--- config.mk ---
export PLATFORM = asap7
export DESIGN_NAME = irq_ctrl
export DESIGN_NICKNAME = d
export VERILOG_FILES = /design/src/rtl/irq_ctrl_pkg.sv /design/src/rtl/irq_prio_enc.sv /design/src/rtl/irq_ctrl.sv
export SDC_FILE = /design/constraint.sdc
export NUM_CORES = 1
export LEC_CHECK = 0
export BUFFER_PORTS_ARGS = -buffer_cell BUFx2_ASAP7_75t_R
export CAP_MARGIN = 15
export CORE_ASPECT_RATIO = 1.5
export CORE_UTILIZATION = 45
export CORNER = BC
export DETAILED_ROUTE_END_ITERATION = 10
export PLACE_DENSITY = 0.79
export SETUP_SLACK_MARGIN = 20.0
export SYNTH_ARGS = -nofsm -noshare
export SYNTH_HDL_FRONTEND = slang
export SYNTH_SLANG_ARGS = --single-unit
--- constraint.sdc ---
# times in ps, capacitances in fF
create_clock -name clk -period 190 [get_ports clk]
set_input_delay 19 -clock clk [delete_from_list [all_inputs] [get_ports clk]]
set_output_delay 19 -clock clk [all_outputs]
set_load 1 [all_outputs]
--- src/rtl/irq_ctrl_pkg.sv ---
// Shared types and constants for the interrupt controller.
package irq_ctrl_pkg;

   typedef enum logic [1:0] {
      ST_IDLE    = 2'd0,
      ST_REQ     = 2'd1,
      ST_SERVICE = 2'd2
   } state_e;

   localparam int unsigned ADDR_W = 3;
   localparam int unsigned DATA_W = 32;

   localparam logic [ADDR_W-1:0] REG_PENDING = 3'd0;
   localparam logic [ADDR_W-1:0] REG_MASK    = 3'd1;
   localparam logic [ADDR_W-1:0] REG_CAUSE   = 3'd2;
   localparam logic [ADDR_W-1:0] REG_EPC     = 3'd3;
   localparam logic [ADDR_W-1:0] REG_ACK     = 3'd4;

   // PC address taken on interrupt entry
   localparam logic [DATA_W-1:0] IRQ_VECTOR = 32'h8000_0008;
   // ia bit that marks kernel space
   localparam int unsigned KERNEL_BIT = 31;

   // Width of a source index; at least one bit even for a single source
   function automatic int unsigned idx_width(input int unsigned n);
      return (n > 1) ? $clog2(n) : 1;
   endfunction

endpackage

--- src/rtl/irq_prio_enc.sv ---
// Fixed-priority encoder: lowest set index wins.
module irq_prio_enc
   import irq_ctrl_pkg::*;
#(
   parameter int unsigned NSRC = 8
) (
   input  logic [NSRC-1:0]              req,
   output logic                         valid,
   output logic [idx_width(NSRC)-1:0]   idx
);

   localparam int unsigned IDXW = idx_width(NSRC);

   // Scan from the top so the lowest set index is the last one written
   always_comb begin
      valid = 1'b0;
      idx   = '0;
      for (int i = int'(NSRC) - 1; i >= 0; i--) begin
         if (req[i]) begin
            valid = 1'b1;
            idx   = IDXW'(i);
         end
      end
   end

endmodule

--- src/rtl/irq_ctrl.sv ---
// Interrupt controller: edge-detected pending sources, mask, fixed priority,
// PC-vectoring capture of cause/EPC and a small register port.
module irq_ctrl
   import irq_ctrl_pkg::*;
#(
   parameter int unsigned NSRC = 8
) (
   input  logic               clk,
   input  logic               reset,
   input  logic [NSRC-1:0]    irq_src,
   input  logic [DATA_W-1:0]  ia,
   input  logic [DATA_W-1:0]  pcin,
   input  logic               stall,
   output logic               irq,
   input  logic [ADDR_W-1:0]  addr,
   input  logic               we,
   input  logic               re,
   input  logic [DATA_W-1:0]  wdata,
   output logic [DATA_W-1:0]  rdata
);

   localparam int unsigned IDXW = idx_width(NSRC);

   state_e              state_q, state_d;
   logic [NSRC-1:0]     prev_src_q, prev_src_d;
   logic [NSRC-1:0]     pending_q, pending_d;
   logic [NSRC-1:0]     mask_q, mask_d;
   logic [IDXW-1:0]     cause_q, cause_d;
   logic [DATA_W-1:0]   epc_q, epc_d;
   logic                irq_q, irq_d;
   logic [DATA_W-1:0]   rdata_q, rdata_d;

   logic [NSRC-1:0]     active_c;
   logic [NSRC-1:0]     event_c;
   logic [NSRC-1:0]     clr_c;
   logic                win_valid_c;
   logic [IDXW-1:0]     win_idx_c;
   logic                accept_c;
   logic                wr_pending_c;
   logic                wr_mask_c;
   logic                wr_ack_c;
   logic [DATA_W-1:0]   rd_val_c;
   logic                unused_inputs_c;

   assign active_c     = pending_q & mask_q;
   assign event_c      = irq_src & ~prev_src_q;
   assign wr_pending_c = we && (addr == REG_PENDING);
   assign wr_mask_c    = we && (addr == REG_MASK);
   assign wr_ack_c     = we && (addr == REG_ACK);
   // Same condition the PC uses to take the vector this cycle
   assign accept_c     = irq_q & ~ia[KERNEL_BIT] & ~stall;

   // Only the kernel bit of ia and the source-wide slice of wdata matter
   assign unused_inputs_c = &{1'b0, ia[KERNEL_BIT-1:0], wdata[DATA_W-1:NSRC]};

   irq_prio_enc #(
      .NSRC (NSRC)
   ) u_prio (
      .req   (active_c),
      .valid (win_valid_c),
      .idx   (win_idx_c)
   );

   // Next-state, capture and pending update; new events always beat clears
   always_comb begin
      state_d    = state_q;
      prev_src_d = irq_src;
      mask_d     = mask_q;
      cause_d    = cause_q;
      epc_d      = epc_q;
      clr_c      = '0;

      if (wr_pending_c) clr_c = wdata[NSRC-1:0];
      if (wr_mask_c)    mask_d = wdata[NSRC-1:0];

      unique case (state_q)
         ST_IDLE: begin
            if (win_valid_c) state_d = ST_REQ;
         end
         ST_REQ: begin
            if (!win_valid_c) begin
               state_d = ST_IDLE;
            end else if (accept_c) begin
               state_d = ST_SERVICE;
               cause_d = win_idx_c;
               epc_d   = pcin;
               clr_c   = clr_c | (NSRC'(1) << win_idx_c);
            end
         end
         ST_SERVICE: begin
            if (wr_ack_c) state_d = ST_IDLE;
         end
         default: state_d = ST_IDLE;
      endcase

      pending_d = (pending_q & ~clr_c) | event_c;
      irq_d     = (state_d == ST_REQ);
   end

   // Register read mux; sampled into rdata only when re is high
   always_comb begin
      rd_val_c = '0;
      unique case (addr)
         REG_PENDING: rd_val_c = DATA_W'(pending_q);
         REG_MASK:    rd_val_c = DATA_W'(mask_q);
         REG_CAUSE: begin
            rd_val_c[DATA_W-1] = (state_q == ST_SERVICE);
            rd_val_c[IDXW-1:0] = cause_q;
         end
         REG_EPC:     rd_val_c = epc_q;
         default:     rd_val_c = '0;
      endcase
      rdata_d = re ? rd_val_c : rdata_q;
   end

   // State and register flops
   always_ff @(posedge clk or posedge reset) begin
      if (reset) begin
         state_q    <= ST_IDLE;
         prev_src_q <= '0;
         pending_q  <= '0;
         mask_q     <= '0;
         cause_q    <= '0;
         epc_q      <= '0;
         irq_q      <= 1'b0;
         rdata_q    <= '0;
      end else begin
         state_q    <= state_d;
         prev_src_q <= prev_src_d;
         pending_q  <= pending_d;
         mask_q     <= mask_d;
         cause_q    <= cause_d;
         epc_q      <= epc_d;
         irq_q      <= irq_d;
         rdata_q    <= rdata_d;
      end
   end

   assign irq   = irq_q;
   assign rdata = rdata_q;

endmodule

--- asap7_excerpts/config.mk ---
# Excerpt of asap7/config.mk
# A value set with ?= is a default, which the design's own settings replace.
export DONT_USE_CELLS          = *x1p*_ASAP7* *xp*_ASAP7*
export DONT_USE_CELLS          += SDF* ICG*
export IO_PLACER_H             ?= M4
export IO_PLACER_V             ?= M5
export MIN_ROUTING_LAYER       ?= M2
export MIN_CLK_ROUTING_LAYER   ?= M4
export MAX_ROUTING_LAYER       ?= M7
--- asap7_excerpts/tech.lef ---
# Excerpt of asap7/lef/asap7_tech_1x_201209.lef
LAYER M2
  TYPE ROUTING ;
  DIRECTION HORIZONTAL ;
  WIDTH 0.018 ;
  PITCH 0.045 0.036 ;
END M2
LAYER M3
  TYPE ROUTING ;
  DIRECTION VERTICAL ;
  PITCH 0.036 ;
  WIDTH 0.018 ;
END M3
LAYER M4
  TYPE ROUTING ;
  DIRECTION HORIZONTAL ;
  PITCH 0.048 ;
  WIDTH 0.024 ;
END M4
LAYER M5
  TYPE ROUTING ;
  DIRECTION VERTICAL ;
  PITCH 0.048 ;
  WIDTH 0.024 ;
END M5
LAYER M6
  TYPE ROUTING ;
  DIRECTION HORIZONTAL ;
  PITCH 0.064 ;
  WIDTH 0.032 ;
END M6
LAYER M7
  TYPE ROUTING ;
  DIRECTION VERTICAL ;
  PITCH 0.064 ;
  WIDTH 0.032 ;
  TYPE ROUTING ;
  DIRECTION VERTICAL ;
END M7
# Excerpt of asap7/lef/asap7sc7p5t_28_R_1x_220121a.lef
SITE asap7sc7p5t
  CLASS CORE ;
  SIZE 0.054 BY 0.270 ;
END asap7sc7p5t
--- asap7_excerpts/setRC.tcl ---
# Excerpt of asap7/setRC.tcl
# kohm/um and fF/um, for estimates until the routed wires are extracted.
set_layer_rc -layer M2 -resistance 4.62311E-02 -capacitance 1.84542E-01
set_layer_rc -layer M3 -resistance 3.63251E-02 -capacitance 1.53955E-01
set_layer_rc -layer M4 -resistance 2.03083E-02 -capacitance 1.89434E-01
set_layer_rc -layer M5 -resistance 1.93005E-02 -capacitance 1.71593E-01
set_layer_rc -layer M6 -resistance 1.18619E-02 -capacitance 1.76146E-01
set_layer_rc -layer M7 -resistance 1.25311E-02 -capacitance 1.47030E-01
set_wire_rc -signal -resistance 3.23151E-02 -capacitance 1.73323E-01
set_wire_rc -clock -resistance 5.13971E-02 -capacitance 1.44549E-01
--- asap7_excerpts/cells.lib ---
/* Excerpt of the cell library that the flow read, with its values unchanged. It holds, for a
   selection of cell families, the type with the most total area after synthesis of the first run.
   It also covers part of the worst setup path after synthesis of the first run. Delay tables are
   given for some arcs of that path. All files have the units and conditions of the first.
   Everything else is left out. */
/* asap7/lib/NLDM/asap7sc7p5t_INVBUF_RVT_FF_nldm_220122.lib.gz */
library (asap7sc7p5t_INVBUF_RVT_FF_nldm_211120) {
  delay_model : table_lookup;
  capacitive_load_unit (1,ff);
  leakage_power_unit : "1pW";
  time_unit : "1ps";
  voltage_unit : "1V";
  nom_temperature : 0;
  nom_voltage : 0.77;
  operating_conditions (PVT_0P77V_0C) {
    process : 1;
    temperature : 0;
    voltage : 0.77;
  }
  lu_table_template (delay_template_7x7_x1) {
    variable_1 : input_net_transition;
    variable_2 : total_output_net_capacitance;
  }
  cell (BUFx3_ASAP7_75t_R) {
    area : 0.08748;
    pin (Y) {
      direction : output;
      function : "A";
      max_capacitance : 92.16;
      timing () {
        related_pin : "A";
        timing_sense : positive_unate;
        timing_type : combinational;
        cell_rise (delay_template_7x7_x1) {
          index_1 ("5, 10, 20, 40, 80, 160, 320");
          index_2 ("1.44, 2.88, 5.76, 11.52, 23.04, 46.08, 92.16");
          values ( \
            "11.5991, 13.2707, 16.1685, 21.4832, 31.7658, 52.1587, 92.8633", \
            "13.1278, 14.7776, 17.6644, 22.9715, 33.2555, 53.6453, 94.3518", \
            "15.8255, 17.495, 20.3944, 25.6585, 35.9459, 56.3511, 97.0527", \
            "19.397, 21.1285, 24.0605, 29.4169, 39.6587, 60.0748, 100.767", \
            "24.01, 25.8579, 28.8689, 34.2457, 44.549, 64.9698, 105.804", \
            "29.7434, 31.8028, 35.0564, 40.4207, 50.6544, 71.1613, 111.883", \
            "36.184, 38.5544, 42.1955, 48.0169, 58.3653, 78.6883, 119.356" \
          );
        }
      }
    }
    pin (A) {
      direction : input;
      capacitance : 0.693513;
    }
  }
  cell (INVx1_ASAP7_75t_R) {
    area : 0.04374;
    leakage_power () {
      value : 32.6162;
    }
    pin (Y) {
      direction : output;
      function : "!A";
      max_capacitance : 46.08;
    }
    pin (A) {
      direction : input;
      capacitance : 0.683716;
    }
  }
}
/* asap7/lib/NLDM/asap7sc7p5t_OA_RVT_FF_nldm_211120.lib.gz */
library (asap7sc7p5t_OA_RVT_FF_nldm_211120) {
  cell (OA21x2_ASAP7_75t_R) {
    area : 0.10206;
    leakage_power () {
      value : 118.393;
    }
    pin (Y) {
      direction : output;
      function : "(A1 * B) + (A2 * B)";
      max_capacitance : 92.16;
    }
    pin (A1) {
      direction : input;
      capacitance : 0.618357;
    }
    pin (A2) {
      direction : input;
      capacitance : 0.64849;
    }
    pin (B) {
      direction : input;
      capacitance : 0.636321;
    }
  }
}
/* asap7/lib/NLDM/asap7sc7p5t_SIMPLE_RVT_FF_nldm_211120.lib.gz */
library (asap7sc7p5t_SIMPLE_RVT_FF_nldm_250407) {
  lu_table_template (delay_template_7x7) {
    variable_1 : input_net_transition;
    variable_2 : total_output_net_capacitance;
  }
  cell (AND4x1_ASAP7_75t_R) {
    area : 0.10206;
    pin (Y) {
      direction : output;
      function : "(A * B * C * D)";
      max_capacitance : 46.08;
      timing () {
        related_pin : "B";
        timing_sense : positive_unate;
        timing_type : combinational;
        cell_rise (delay_template_7x7) {
          index_1 ("5, 10, 20, 40, 80, 160, 320");
          index_2 ("0.72, 1.44, 2.88, 5.76, 11.52, 23.04, 46.08");
          values ( \
            "20.3351, 23.2283, 28.0631, 36.4554, 51.9949, 82.307, 142.704", \
            "21.2481, 24.134, 28.9659, 37.358, 52.9047, 83.2212, 143.623", \
            "23.2168, 26.0965, 30.9288, 39.3194, 54.8652, 85.2012, 145.603", \
            "26.3191, 29.2817, 34.2178, 42.7747, 58.3775, 88.7442, 149.107", \
            "30.9595, 33.9873, 38.9708, 47.5331, 63.3393, 93.8658, 154.26", \
            "37.8233, 40.9792, 46.0885, 54.7429, 70.5113, 101.122, 161.884", \
            "48.0208, 51.5069, 56.9477, 65.8693, 81.8156, 112.438, 173.087" \
          );
        }
      }
    }
    pin (A) {
      direction : input;
      capacitance : 0.65759;
    }
    pin (B) {
      direction : input;
      capacitance : 0.613859;
    }
    pin (C) {
      direction : input;
      capacitance : 0.612111;
    }
    pin (D) {
      direction : input;
      capacitance : 0.630056;
    }
  }
  cell (OR3x1_ASAP7_75t_R) {
    area : 0.08748;
    cell_leakage_power : 72.8067;
    leakage_power () {
      value : 72.8067;
    }
    pin (Y) {
      direction : output;
      function : "(A) + (B) + (C)";
      max_capacitance : 46.08;
    }
    pin (A) {
      direction : input;
      capacitance : 0.653695;
    }
    pin (B) {
      direction : input;
      capacitance : 0.613187;
    }
    pin (C) {
      direction : input;
      capacitance : 0.646268;
    }
  }
}
/* asap7/lib/NLDM/asap7sc7p5t_SEQ_RVT_FF_nldm_220123.lib */
library (asap7sc7p5t_SEQ_RVT_FF_nldm_220123) {
  lu_table_template (delay_template_7x7) {
    variable_1 : input_net_transition;
    variable_2 : total_output_net_capacitance;
  }
  cell (DFFASRHQNx1_ASAP7_75t_R) {
    area : 0.37908;
    leakage_power () {
      value : 190.671;
    }
    pin (QN) {
      direction : output;
      function : "IQN";
      max_capacitance : 46.08;
      timing () {
        related_pin : "CLK";
        timing_sense : non_unate;
        timing_type : rising_edge;
        cell_rise (delay_template_7x7) {
          index_1 ("5, 10, 20, 40, 80, 160, 320");
          index_2 ("0.72, 1.44, 2.88, 5.76, 11.52, 23.04, 46.08");
          values ( \
            "36.9439, 40.4758, 46.3054, 55.9834, 72.4464, 103.23, 163.707", \
            "38.459, 42.001, 47.8334, 57.5094, 74.0094, 104.727, 165.441", \
            "41.1668, 44.7092, 50.5411, 60.2201, 76.7139, 107.432, 168.159", \
            "45.1073, 48.6359, 54.4694, 64.1477, 80.6348, 111.372, 172.001", \
            "50.24, 53.786, 59.6159, 69.2883, 85.7843, 116.456, 177.253", \
            "56.9003, 60.432, 66.263, 75.9417, 92.3965, 123.158, 183.723", \
            "64.9872, 68.507, 74.3301, 83.9773, 100.474, 131.281, 191.669" \
          );
        }
      }
    }
    pin (CLK) {
      direction : input;
      capacitance : 0.503152;
    }
    pin (D) {
      direction : input;
      capacitance : 0.623429;
    }
    pin (RESETN) {
      direction : input;
      capacitance : 0.802909;
    }
    pin (SETN) {
      direction : input;
      capacitance : 1.16446;
    }
    ff (IQN,IQNN) {
      clear : "!SETN";
      clocked_on : "CLK";
      next_state : "!D";
      preset : "!RESETN";
    }
  }
}
# == Yosys cells after proc, flatten, opt, wreduce, memory -nomap -nowiden ==
# Index checks and enable logic that the tools add are counted.
# totals
output_inout_bits,33
regBits,94
input_bits,112
# op_classes
bitwise,11
eq_ne,7
shift,1
n_reduce_logical,6
mux,28
# op_table
cell,count
$pmux 28 s3,1
$mux 8,4
$and 8x8->8,3
$mux 3,8
$not 8->8,2
$or 8x8->8,2
$pmux 3 s4,1
$mux 1,8
$mux 2,4
$shl 1x3->8 const A,1
$eq 3x2->1 const B,2
$pmux 2 s3,1
$eq 2x1->1 const B,2
$eq 3x1->1 const B,1
$eq 3x3->1 const B,1
$logic_and 1x1->1,3
$logic_not 3->1,1
$reduce_and 3->1,1
$and 1x1->1,2
$eq 2x2->1 const B,1
$logic_not 2->1,1
$not 1->1,2
$pmux 1 s2,1

# == Depth between registers and ports, before layout ==
# Gate-level depths: netlist of the first run.
# logic_depth
word_depth,17
ltp_mapped,7
ltp_nobuf,4

# == Cells and area by module ==
# From an unflattened synthesis of the first run, not the netlist that was laid out.
# unflattened
cells_unflattened,381
area_unflattened_um2,62.286
# by_module_without_submodules
mod,area_each_um2,seq_area_each_um2,instances,cells_per_inst
irq_ctrl,60.842,35.254,1,364
irq_prio_enc,1.443,0.000,1,17

# == Worst setup path before layout of the first run ==
# No wires, ideal clock.
# synth_timing
path_kind,register to register
start,register mask_q[2]
end,register epc_q[10]
stages_incl_launch_ff,7
period_less_slack_ps,176.7
path_buffers,2
setup_time_ps,14.6
t_arrival_ps,162.1
required_time_ps,175.4
path_slack_ps,13.3
cell_sequence,DFFASRHQNx1 -> OA22x2 -> AND4x1 -> BUFx6f -> BUFx3 -> OR3x1 -> OA21x2
# synth_via
elab_chain_cells,5
# synth_rtl
element,line_no,rtl
start: declaration,irq_ctrl.sv:27,"logic [NSRC-1:0] mask_q, mask_d;"
start signal: assignment,irq_ctrl.sv:131,mask_q <= mask_d;
$and 8x8->8,irq_ctrl.sv:45,assign active_c = pending_q & mask_q;
$mux 1 (3 in series),irq_prio_enc.sv:19,if (req[i]) begin
$reduce_and 3->1 (no source line),n/a,
end signal: assignment,irq_ctrl.sv:133,epc_q <= epc_d;
end: declaration,irq_ctrl.sv:29,"logic [DATA_W-1:0] epc_q, epc_d;"
# Every way passes these cells.
# A chain may end at the register's enable or synchronous reset.

# == Worst setup path after layout of the first run ==
# layout_timing
start,register pending_q[0]
end,register epc_q[23]
# layout_via
elab_chain_cells,3
# layout_rtl
element,line_no,rtl
start: declaration,irq_ctrl.sv:26,"logic [NSRC-1:0] pending_q, pending_d;"
start signal: assignment,irq_ctrl.sv:130,pending_q <= pending_d;
$and 8x8->8,irq_ctrl.sv:45,
$mux 1,irq_prio_enc.sv:19,
$reduce_and 3->1 (no source line),n/a,
# Every way passes these cells.

# == Cells and area after synthesis of the first run, for the excerpt's cell types ==
# synth_cell_usage
lib_cell,count,area_um2
DFFASRHQNx1,93,35.254
OA21x2,49,5.001
INVx1,88,3.849
OR3x1,37,3.237
AND4x1,24,2.449
BUFx3,8,0.700
types not in the excerpt (20),159,15.994
total,458,66.485

# == Slew, load and delay along the worst setup path after synthesis of the first run ==
# No wires, ideal clock.
# synth_path_start
path_kind,register to register
launch_clk_at_ps,0.0
# synth_arcs
lib_cell,arc,edge_in_out,input_transition_ps,fanout,load_fF,cell_delay_ps,out_arrival_ps
DFFASRHQNx1,CLK -> QN,rise -> rise,0.0,4,2.98,45.1,45.1
OA22x2,A1 -> Y,rise -> rise,28.0,5,4.61,28.1,73.2
AND4x1,B -> Y,rise -> rise,18.0,1,1.33,25.3,98.5
BUFx6f,A -> Y,rise -> rise,14.2,8,6.84,16.1,114.6
BUFx3,A -> Y,rise -> rise,10.3,10,6.77,18.7,133.3
OR3x1,C -> Y,rise -> rise,16.6,1,0.64,13.7,147.0
OA21x2,B -> Y,rise -> rise,6.7,1,0.62,15.1,162.1
# synth_capture
t_arrival_ps,162.1
required_time_ps,175.4
path_slack_ps,13.3

==> results of run 1 <==
-- worst max-delay path: cells and delay by family, from the launching register on --
kind	cells	cell delay [ps]
AND/OR/NAND/NOR	2	54
buffers and inverters	1	21
flip-flops	1	46
AO/OA/AOI/OAI	2	38
-- sequential cells by signal, summed over array words and instances, names as in the netlist --
register and count:
mask_q 8, epc_q 32, rdata 32, cause_q 3, pending_q 8, prev_src_q 8, state_q 2
-- cells in the mapped netlist, drive strengths merged --
| library cell | number | area [um^2] |
|---|---|---|
| OR4 | 6 | 0.612 |
| NOR2 | 11 | 1.02 |
| OR2 | 8 | 0.700 |
| AOI21 | 6 | 0.700 |
| AO21 | 35 | 3.06 |
| AOI22 | 2 | 0.292 |
| OAI22 | 7 | 1.02 |
| OR5 | 1 | 0.117 |
| TIEHI | 1 | 0.0437 |
| OA21 | 49 | 5.00 |
| OA22 | 8 | 1.17 |
| INV | 88 | 3.85 |
| BUF | 29 | 2.60 |
| AO221 | 4 | 0.583 |
| DFFASRHQN | 93 | 35.3 |
| AND4 | 24 | 2.45 |
| OAI21 | 4 | 0.467 |
| OA211 | 9 | 1.05 |
| AND2 | 10 | 0.875 |
| AND3 | 4 | 0.350 |
| AO32 | 4 | 0.467 |
| NAND2 | 18 | 1.57 |
| OR3 | 37 | 3.24 |
-- how the worst max path moves through the flow --
stage                      start   endpoint  slack [ps]  cells past startpoint
floorplan              mask_q[2]  epc_q[12]          14                      6
global placement    pending_q[7]  epc_q[25]          11                      5
detailed placement     mask_q[7]  epc_q[23]           9                      5
CTS                 pending_q[0]  epc_q[28]          17                      5
global route        pending_q[0]  epc_q[28]          10                      5
finish              pending_q[0]  epc_q[23]          13                      5
-- per-stage QoR --
step,hold slack [ps],cells,util,cell area [um^2]
final,1.32,858,0.625,90.0
after global routing,0.182,858,0.625,90.0
after CTS,0.189,851,0.618,89.1
after detailed placement,21.0,751,0.560,80.7
after global placement,21.0,751,0.560,80.7
after floorplan,9.03,550,-,70.6
-- report_power, final --
group          leakage, nW  switching [mW]  internal [mW]  total, mW
sequential            10.9          0.0730          0.829      0.902
clock                 1.22           0.285          0.144      0.429
combinational         32.7           0.324          0.366      0.690
-- final cells by class --
cell class / instances / share of cell area
Timing Repair Buffer: 213 / 0.189
Inverter: 88 / 0.0429
Clock inverter: 7 / 0.0100
Tie cell: 93 / 0.0452
Clock buffer: 9 / 0.0102
Tap cell: 108 / 0.0350
Multi-Input combinational cell: 247 / 0.276
Sequential cell: 93 / 0.392
-- per-layer routing --
metal	GRT usage	vias up
M7	0	-
M6	0	0
M5	0.0352	0
M4	0.0214	72
M3	0.204	359
M2	0.184	2805
M1	-	2014
-- cell families (layout without fill, tap and decap cells) --
family | after synthesis | after routing | share of synthesized area
buffers and inverters | 117 | 317 | 0.0969
flip-flops | 93 | 93 | 0.530
other | 1 | 93 | 0.000658
AO/OA/AOI/OAI | 128 | 128 | 0.208
AND/OR/NAND/NOR | 119 | 119 | 0.164
-- what timing repair did --
action,in CTS,in global routing
resized for setup,8,8
endpoints found under the setup margin,38,39
hold buffers,75,2
cloned,0,4
setup buffers,9,1
pin swaps,2,5
endpoints found under the hold margin,71,2
==> metrics, run 1 <==
status complete, no violations; port bufs slightly below 90; total gr overflow 0; Final setup violation count 0; M2 wire length between 400 and 500 um; fillers approximately 770; first-pass GRT wire length approximately 2400 um; final max-slew violation count 0; Final #Nets around 860; Hold Fails Final Rpt 0; # rows 54; Die Span Y about 17 um; most frequent cells in the layout 167 x BUFx2, 93 x DFFASRHQNx1, 93 x TIEHIx1, 87 x INVx1, 49 x OA21x2; dpl ws 8.55 ps; Worst Path Required about 230 ps; Cell Chain, Critical Path OA22x2 -> AND4x2 -> BUFx6f -> OR3x1 -> OA21x2; Routed WL per cell roughly 1.8 um; CTS tree done; io pins ~150; count of cell types in the netlist 26; drc violations 0; clk sink count 93; Slew @ Worst Pin ~83 ps; Pleak between 40 and 50 nW; multi-input gate area in the final layout between 20 and 25 um^2; DIE AREA 201 um^2; Mean Syn Cell Area roughly 0.15 um^2; synthesized area 66.5 um^2; fmax 5650 MHz; Starting Density 0.461; startpoint types flip-flop; clock buffer depth 2; Worst-Skew Late Latency approximately 51 ps; initial drt markers 130; Reg area approximately 35 um^2; worst-case reg-to-reg path depth 5; skew final roughly 3.8 ps; r2r setup slk about 13 ps; drt pass-1 iters 3; Final Critical Period approximately 180 ps; Root Driver BUFx4; DR vias/cell about 6.1; Max-Cap Viols 0; M4 wire len about 150 um; Yosys reg bits between 90 and 100; final WL ~1500 um; # H-tree levels 3; CORE AREA about 140 um^2; # diodes 0; vias in the first global route approximately 5200; DR vias between 5000 and 6000; CP arrival roughly 210 ps; DIE WIDTH between 10 and 15 um; GR Util All Layers 0.0916; largest net degree at the start of global routing 44; area grow syn2layout 35.4%; critical path capture point type flip-flop; register area share after synthesis 0.530; crit path max fanout 14; CTS clock-pin slew for the worst setup and hold paths 23 ps; worst hold-check path type in -> async; top sig layer M5; Final ANT Viol Nets 0; gp weighted congestion ~0.54; Rel. slew slack 0.741; routed wl M3 slightly above 800 um; Max VDD drop between 7 and 8 mV; Design Power between 2 and 2.5 mW; CTS Buf Count 9; CP max stage delay about 46 ps; commonest non-fill, non-tap cell in the layout BUFx2; critical path class reg -> reg; Syn. warnings 1; worst r2r src pending_q[0]; RSZ-0062 raised after global routing yes; slowest CP cell DFFASRHQNx1; Reg-to-Reg End epc_q[23]; PD cells 22400 mW/mm^2; Final Cycle Share 0.932; Syn Inst Count approximately 460; Post-DP HPWL ~1100 um; setup TNS 0 ps; Final WS setup approximately 13 ps; layout cell share with drive strength beyond 1 0.421
No activity file was read; power rests on OpenSTA's default activity.
==> inputs of run 2 (changes only) <==
- CAP_MARGIN: 15 -> 20
- PLACE_DENSITY: 0.79 -> 0.74
==> run 2 against run 1 <==
Compared with the run above:
- sequential power about the same
- routed wire length down 1.9%
- cell count down 0.93%
- maximum frequency up 0.43%
- non-clock buffer count down 8
- worst hold slack about the same
- count of clock-buffer cells in the layout up 4
- sequential cell count unchanged
- clock power up 12%
- final area down 0.91%
- largest cell class unchanged
- largest power group unchanged
==> metrics, run 2 (synthesis results as in run 1) <==
status complete, no violations; Min Hold Slack about 1.3 ps; Worst Path Required between 200 and 250 ps; skew final between 3 and 4 ps; CTS Buf Count 9; area grow syn2layout 34.2%; commonest non-fill, non-tap cell in the layout BUFx2; clock buffer depth 2; DIE AREA 201 um^2; RSZ-0062 raised after global routing yes; worst r2r src pending_q[2]; hold worst-path end pending_q[7]; Slew @ Worst Pin just under 80 ps; most frequent cells in the layout 165 x BUFx2, 93 x DFFASRHQNx1, 93 x TIEHIx1, 86 x INVx1, 49 x OA21x2; drt pass-1 iters 4; Pleak roughly 44 nW; Die Span Y between 15 and 20 um; r2r setup slk ~14 ps; io pins ~150; DIE WIDTH 11.9 um; switching share of power 0.315; Hold Fails Final Rpt 0; Worst-Skew Late Latency just under 50 ps; fmax between 5000 and 6000 MHz; worst hold-check path type in -> reg; placed standard-cell area around 80 um^2; # rows between 50 and 60; Design Power about 2.1 mW; sequential power share 0.439; GR Util All Layers 0.0901; CTS tree done; Root Driver BUFx4; DR vias approximately 5200; Max VDD drop about 7.4 mV; Post-DP HPWL roughly 1100 um; drc violations 0; clk sink count between 90 and 100; CTS clock-pin slew for the worst setup and hold paths 21 ps; port bufs 89; switching pwr 0.647 mW; Buf/Inv on CP 1; crit path max fanout 12; multi-input gate area in the final layout about 25 um^2; combinational fraction of design power 0.327; worst-case reg-to-reg path depth 5; # H-tree levels 3; initial drt markers 123; startpoint types flip-flop; DR vias/cell about 6; Final setup violation count 0; family with the most delay on the worst path simple AND/OR/NAND/NOR gates; Reg-to-Reg End epc_q[30]; slowest CP cell DFFASRHQNx1; Rel. slew slack 0.753; layout cell share with drive strength beyond 1 0.416; Cell Chain, Critical Path OA22x2 -> AND4x2 -> BUFx6f -> OR3x1 -> OA21x2; critical path capture point type flip-flop; clock share of power 0.234; Final #Nets between 800 and 900; critical path class reg -> reg; Pint approximately 1.4 mW; Reg area 35.3 um^2; Final Critical Period roughly 180 ps; Starting Density 0.461; # diodes 0; first-pass GRT wire length 2310 um; Final Cycle Share 0.928; Hold Path Cell Cnt 4; setup TNS 0 ps; CP max stage delay 48 ps; vias in the first global route 5005; CORE AREA around 140 um^2; largest net degree at the start of global routing 39; gp weighted congestion roughly 0.53; Final ANT Viol Nets 0; Routed WL per cell approximately 1.7 um; fillers 760; final WL 1470 um; min-delay src wdata[7]; Max-Cap Viols 0; final max-slew violation count 0; CP arrival 211 ps; post-route cell area between 80 and 90 um^2; total gr overflow 0; PD cells around 23000 mW/mm^2
==> run 2: routing by layer <==
layer,wire length (um),vias up,global-route usage,part of all wire
M7,0,-,0,0
M4,133,54,0.0216,0.090
M1,-,1998,-,-
M5,49,0,0.0248,0.033
M2,469,2846,0.182,0.32
M3,821,314,0.207,0.56
M6,0,0,0,0
==> run 2: final cells by class <==
cell class              count  area share
inverters                  88      0.0435
well taps                 108      0.0353
clock inverters             3     0.00327
tie cells                  93      0.0456
repair buffers            205       0.181
multi-input cells         247       0.277
clock buffers              13      0.0183
flip-flops and latches     93       0.395
==> run 2: power groups by stage <==
stage               combinational [mW]  clock [mW]  sequential, mW
floorplan                        0.470           0           0.927
detailed placement               0.614           0           0.923
global route                     0.700       0.506           0.910
global placement                 0.607           0           0.919
finish                           0.672       0.482           0.903
CTS                              0.661       0.485           0.903
==> run 2: worst max path at each step <==
stage	start	to	slack [ps]	cells after the start
CTS	pending_q[7]	epc_q[30]	15	5
global route	pending_q[2]	epc_q[15]	12	5
detailed placement	addr[0]	rdata[31]	10	5
finish	pending_q[2]	epc_q[30]	14	5
global placement	addr[0]	rdata[31]	12	5
floorplan	mask_q[2]	epc_q[12]	14	6
==> run 2: metrics by stage <==
stage	utilization	worst slack, ps	instances
after floorplan	-	14.3	550
after detailed placement	0.561	10.2	751
after CTS	0.616	15.2	847
after global routing	0.619	11.9	850
after global placement	0.561	11.5	751
final	0.619	13.8	850
==> run 2: worst register-to-register path: stages (launching register included) <==
cell and delay (ps):
DFFASRHQNx1 48, OA22x2 23, AND4x2 37, BUFx6f 22, OR3x1 17, OA21x2 16
==> run 2: what timing repair did <==
action                                  CTS  global route
endpoints found under the setup margin   34            38
gates cloned                              1             0
resized for setup                         6             2
setup buffers                             4             3
hold buffers                             75             0
pin swaps                                 1             7
hold endpoints to repair                 78             0
==> inputs of run 3 (changes only) <==
- REMOVE_ABC_BUFFERS: default -> 1
==> run 3 against run 2 <==
Compared with the run above:
- cell count grew 0.94%
- routed wire length is 4.1% higher
- register-to-register slack hardly changed
- clock skew is 0.73 ps higher
- sequential cell count stayed put
- sequential power hardly changed
- critical path type unchanged
==> metrics, run 3 (synthesis results as in run 1) <==
status complete, no violations; # diodes 0; Final Critical Period around 180 ps; worst hold-check path type in -> reg; hold worst-path end rdata[2]; slowest CP cell DFFASRHQNx1; final WL 1540 um; Root Driver BUFx4; critical path capture point type flip-flop; io pins ~150; clk sink count 93; fillers ~760; Starting Density 0.461; Worst Path Required roughly 230 ps; CP max stage delay ~46 ps; PD cells about 22000 mW/mm^2; crit path max fanout 11; initial drt markers around 130; critical path class reg -> reg; area grow syn2layout 35.2%; Hold Fails Final Rpt 0; Cell Chain, Critical Path OA22x2 -> AND4x2 -> BUFx6f -> OR3x1 -> OA21x2; skew final approximately 4.5 ps; Final setup violation count 0; worst r2r src pending_q[7]; r2r setup slk approximately 14 ps; final max-slew violation count 0; Final Cycle Share 0.929; vias in the first global route roughly 5200; drt pass-1 iters 4; GR Util All Layers 0.0957; CTS clock-pin slew for the worst setup and hold paths around 23 ps; DIE WIDTH approximately 12 um; worst-case reg-to-reg path depth 5; CTS Buf Count 9; largest net degree at the start of global routing 37; Rel. slew slack 0.725; DR vias 5331; Min Hold Slack approximately 0.68 ps; clock buffer depth 2; Final ANT Viol Nets 0; min-delay src re; startpoint types flip-flop; Worst-Skew Late Latency 51 ps; Die Span Y roughly 17 um; Routed WL per cell between 1.5 and 2 um; first-pass GRT wire length ~2500 um; Slew @ Worst Pin around 88 ps; CTS tree done; Max VDD drop roughly 7.6 mV; RSZ-0062 raised after global routing yes; port bufs 89; Pleak between 40 and 50 nW; most frequent cells in the layout 169 x BUFx2, 93 x DFFASRHQNx1, 93 x TIEHIx1, 87 x INVx1, 49 x OA21x2; commonest non-fill, non-tap cell in the layout BUFx2; # rows 54; CORE AREA 144 um^2; DR vias/cell between 6 and 7; Hold Path Cell Cnt 4; setup TNS 0 ps; Design Power 2.02 mW; Reg-to-Reg End epc_q[31]; Final #Nets 857; total gr overflow 0; DIE AREA between 200 and 250 um^2; CP arrival roughly 210 ps; gp weighted congestion 0.536; fmax 5670 MHz; # H-tree levels 3; layout cell share with drive strength beyond 1 0.421; Max-Cap Viols 0; drc violations 0; Post-DP HPWL ~1100 um
-- run 3: power by group --
part	switching (mW)	internal, mW
Sequential	0.0731	0.829
Combinational	0.325	0.360
Clock	0.284	0.149
-- run 3: through the flow --
step                      cells  utilization  setup slack (ps)  area, um^2
final                       858        0.624              13.5        89.9
after global placement      753        0.561              14.5        80.9
after global routing        858        0.624              12.0        89.9
after detailed placement    753        0.561              12.3        80.9
after CTS                   850        0.618              15.9        89.0
after floorplan             521            -             -81.7        67.9
-- run 3: critical path, delay by kind of cell, from the launching register on --
| family | cells | cell delay (ps) |
|---|---|---|
| compound gates | 2 | 40 |
| simple gates | 2 | 51 |
| flops | 1 | 46 |
| buf+inv | 1 | 20 |
-- run 3: how the worst max path moves through the flow --
stage / from / to / slack [ps] / depth (start not counted)
after detailed placement: pending_q[7] / epc_q[9] / 12 / 5
after CTS: pending_q[1] / epc_q[31] / 16 / 5
final: pending_q[7] / epc_q[31] / 14 / 5
after global placement: mask_q[7] / epc_q[30] / 14 / 5
after floorplan: mask_q[0] / epc_q[0] / -82 / 4
after global routing: mask_q[7] / epc_q[6] / 12 / 5
-- run 3: what timing repair did --
item / in CTS / in global routing
hold endpoints to repair: 81 / 4
setup endpoints to repair: 38 / 40
resized for setup: 2 / 5
pin swaps: 3 / 11
hold buffers: 75 / 4
setup buffers: 6 / 4
-- run 3: layout make-up --
class                   instances  area, um^2  share of cell area
clock inverters                 6        1.06              0.0118
tie cells                      93        4.07              0.0453
repair buffers                213        16.6               0.185
flip-flops and latches         93        35.3               0.392
clock buffers                  10       0.991              0.0110
well taps                     108        3.15              0.0350
multi-input cells             247        24.8               0.276
inverters                      88        3.86              0.0430
-- run 3: per-layer routing --
layer / routed length, um / vias up / GRT usage
M1: - / 2014 / -
M2: 513 / 2884 / 0.202
M3: 826 / 380 / 0.212
M4: 147 / 53 / 0.0212
M5: 48 / 0 / 0.0299
M6: 0 / 0 / 0
M7: 0 / - / 0
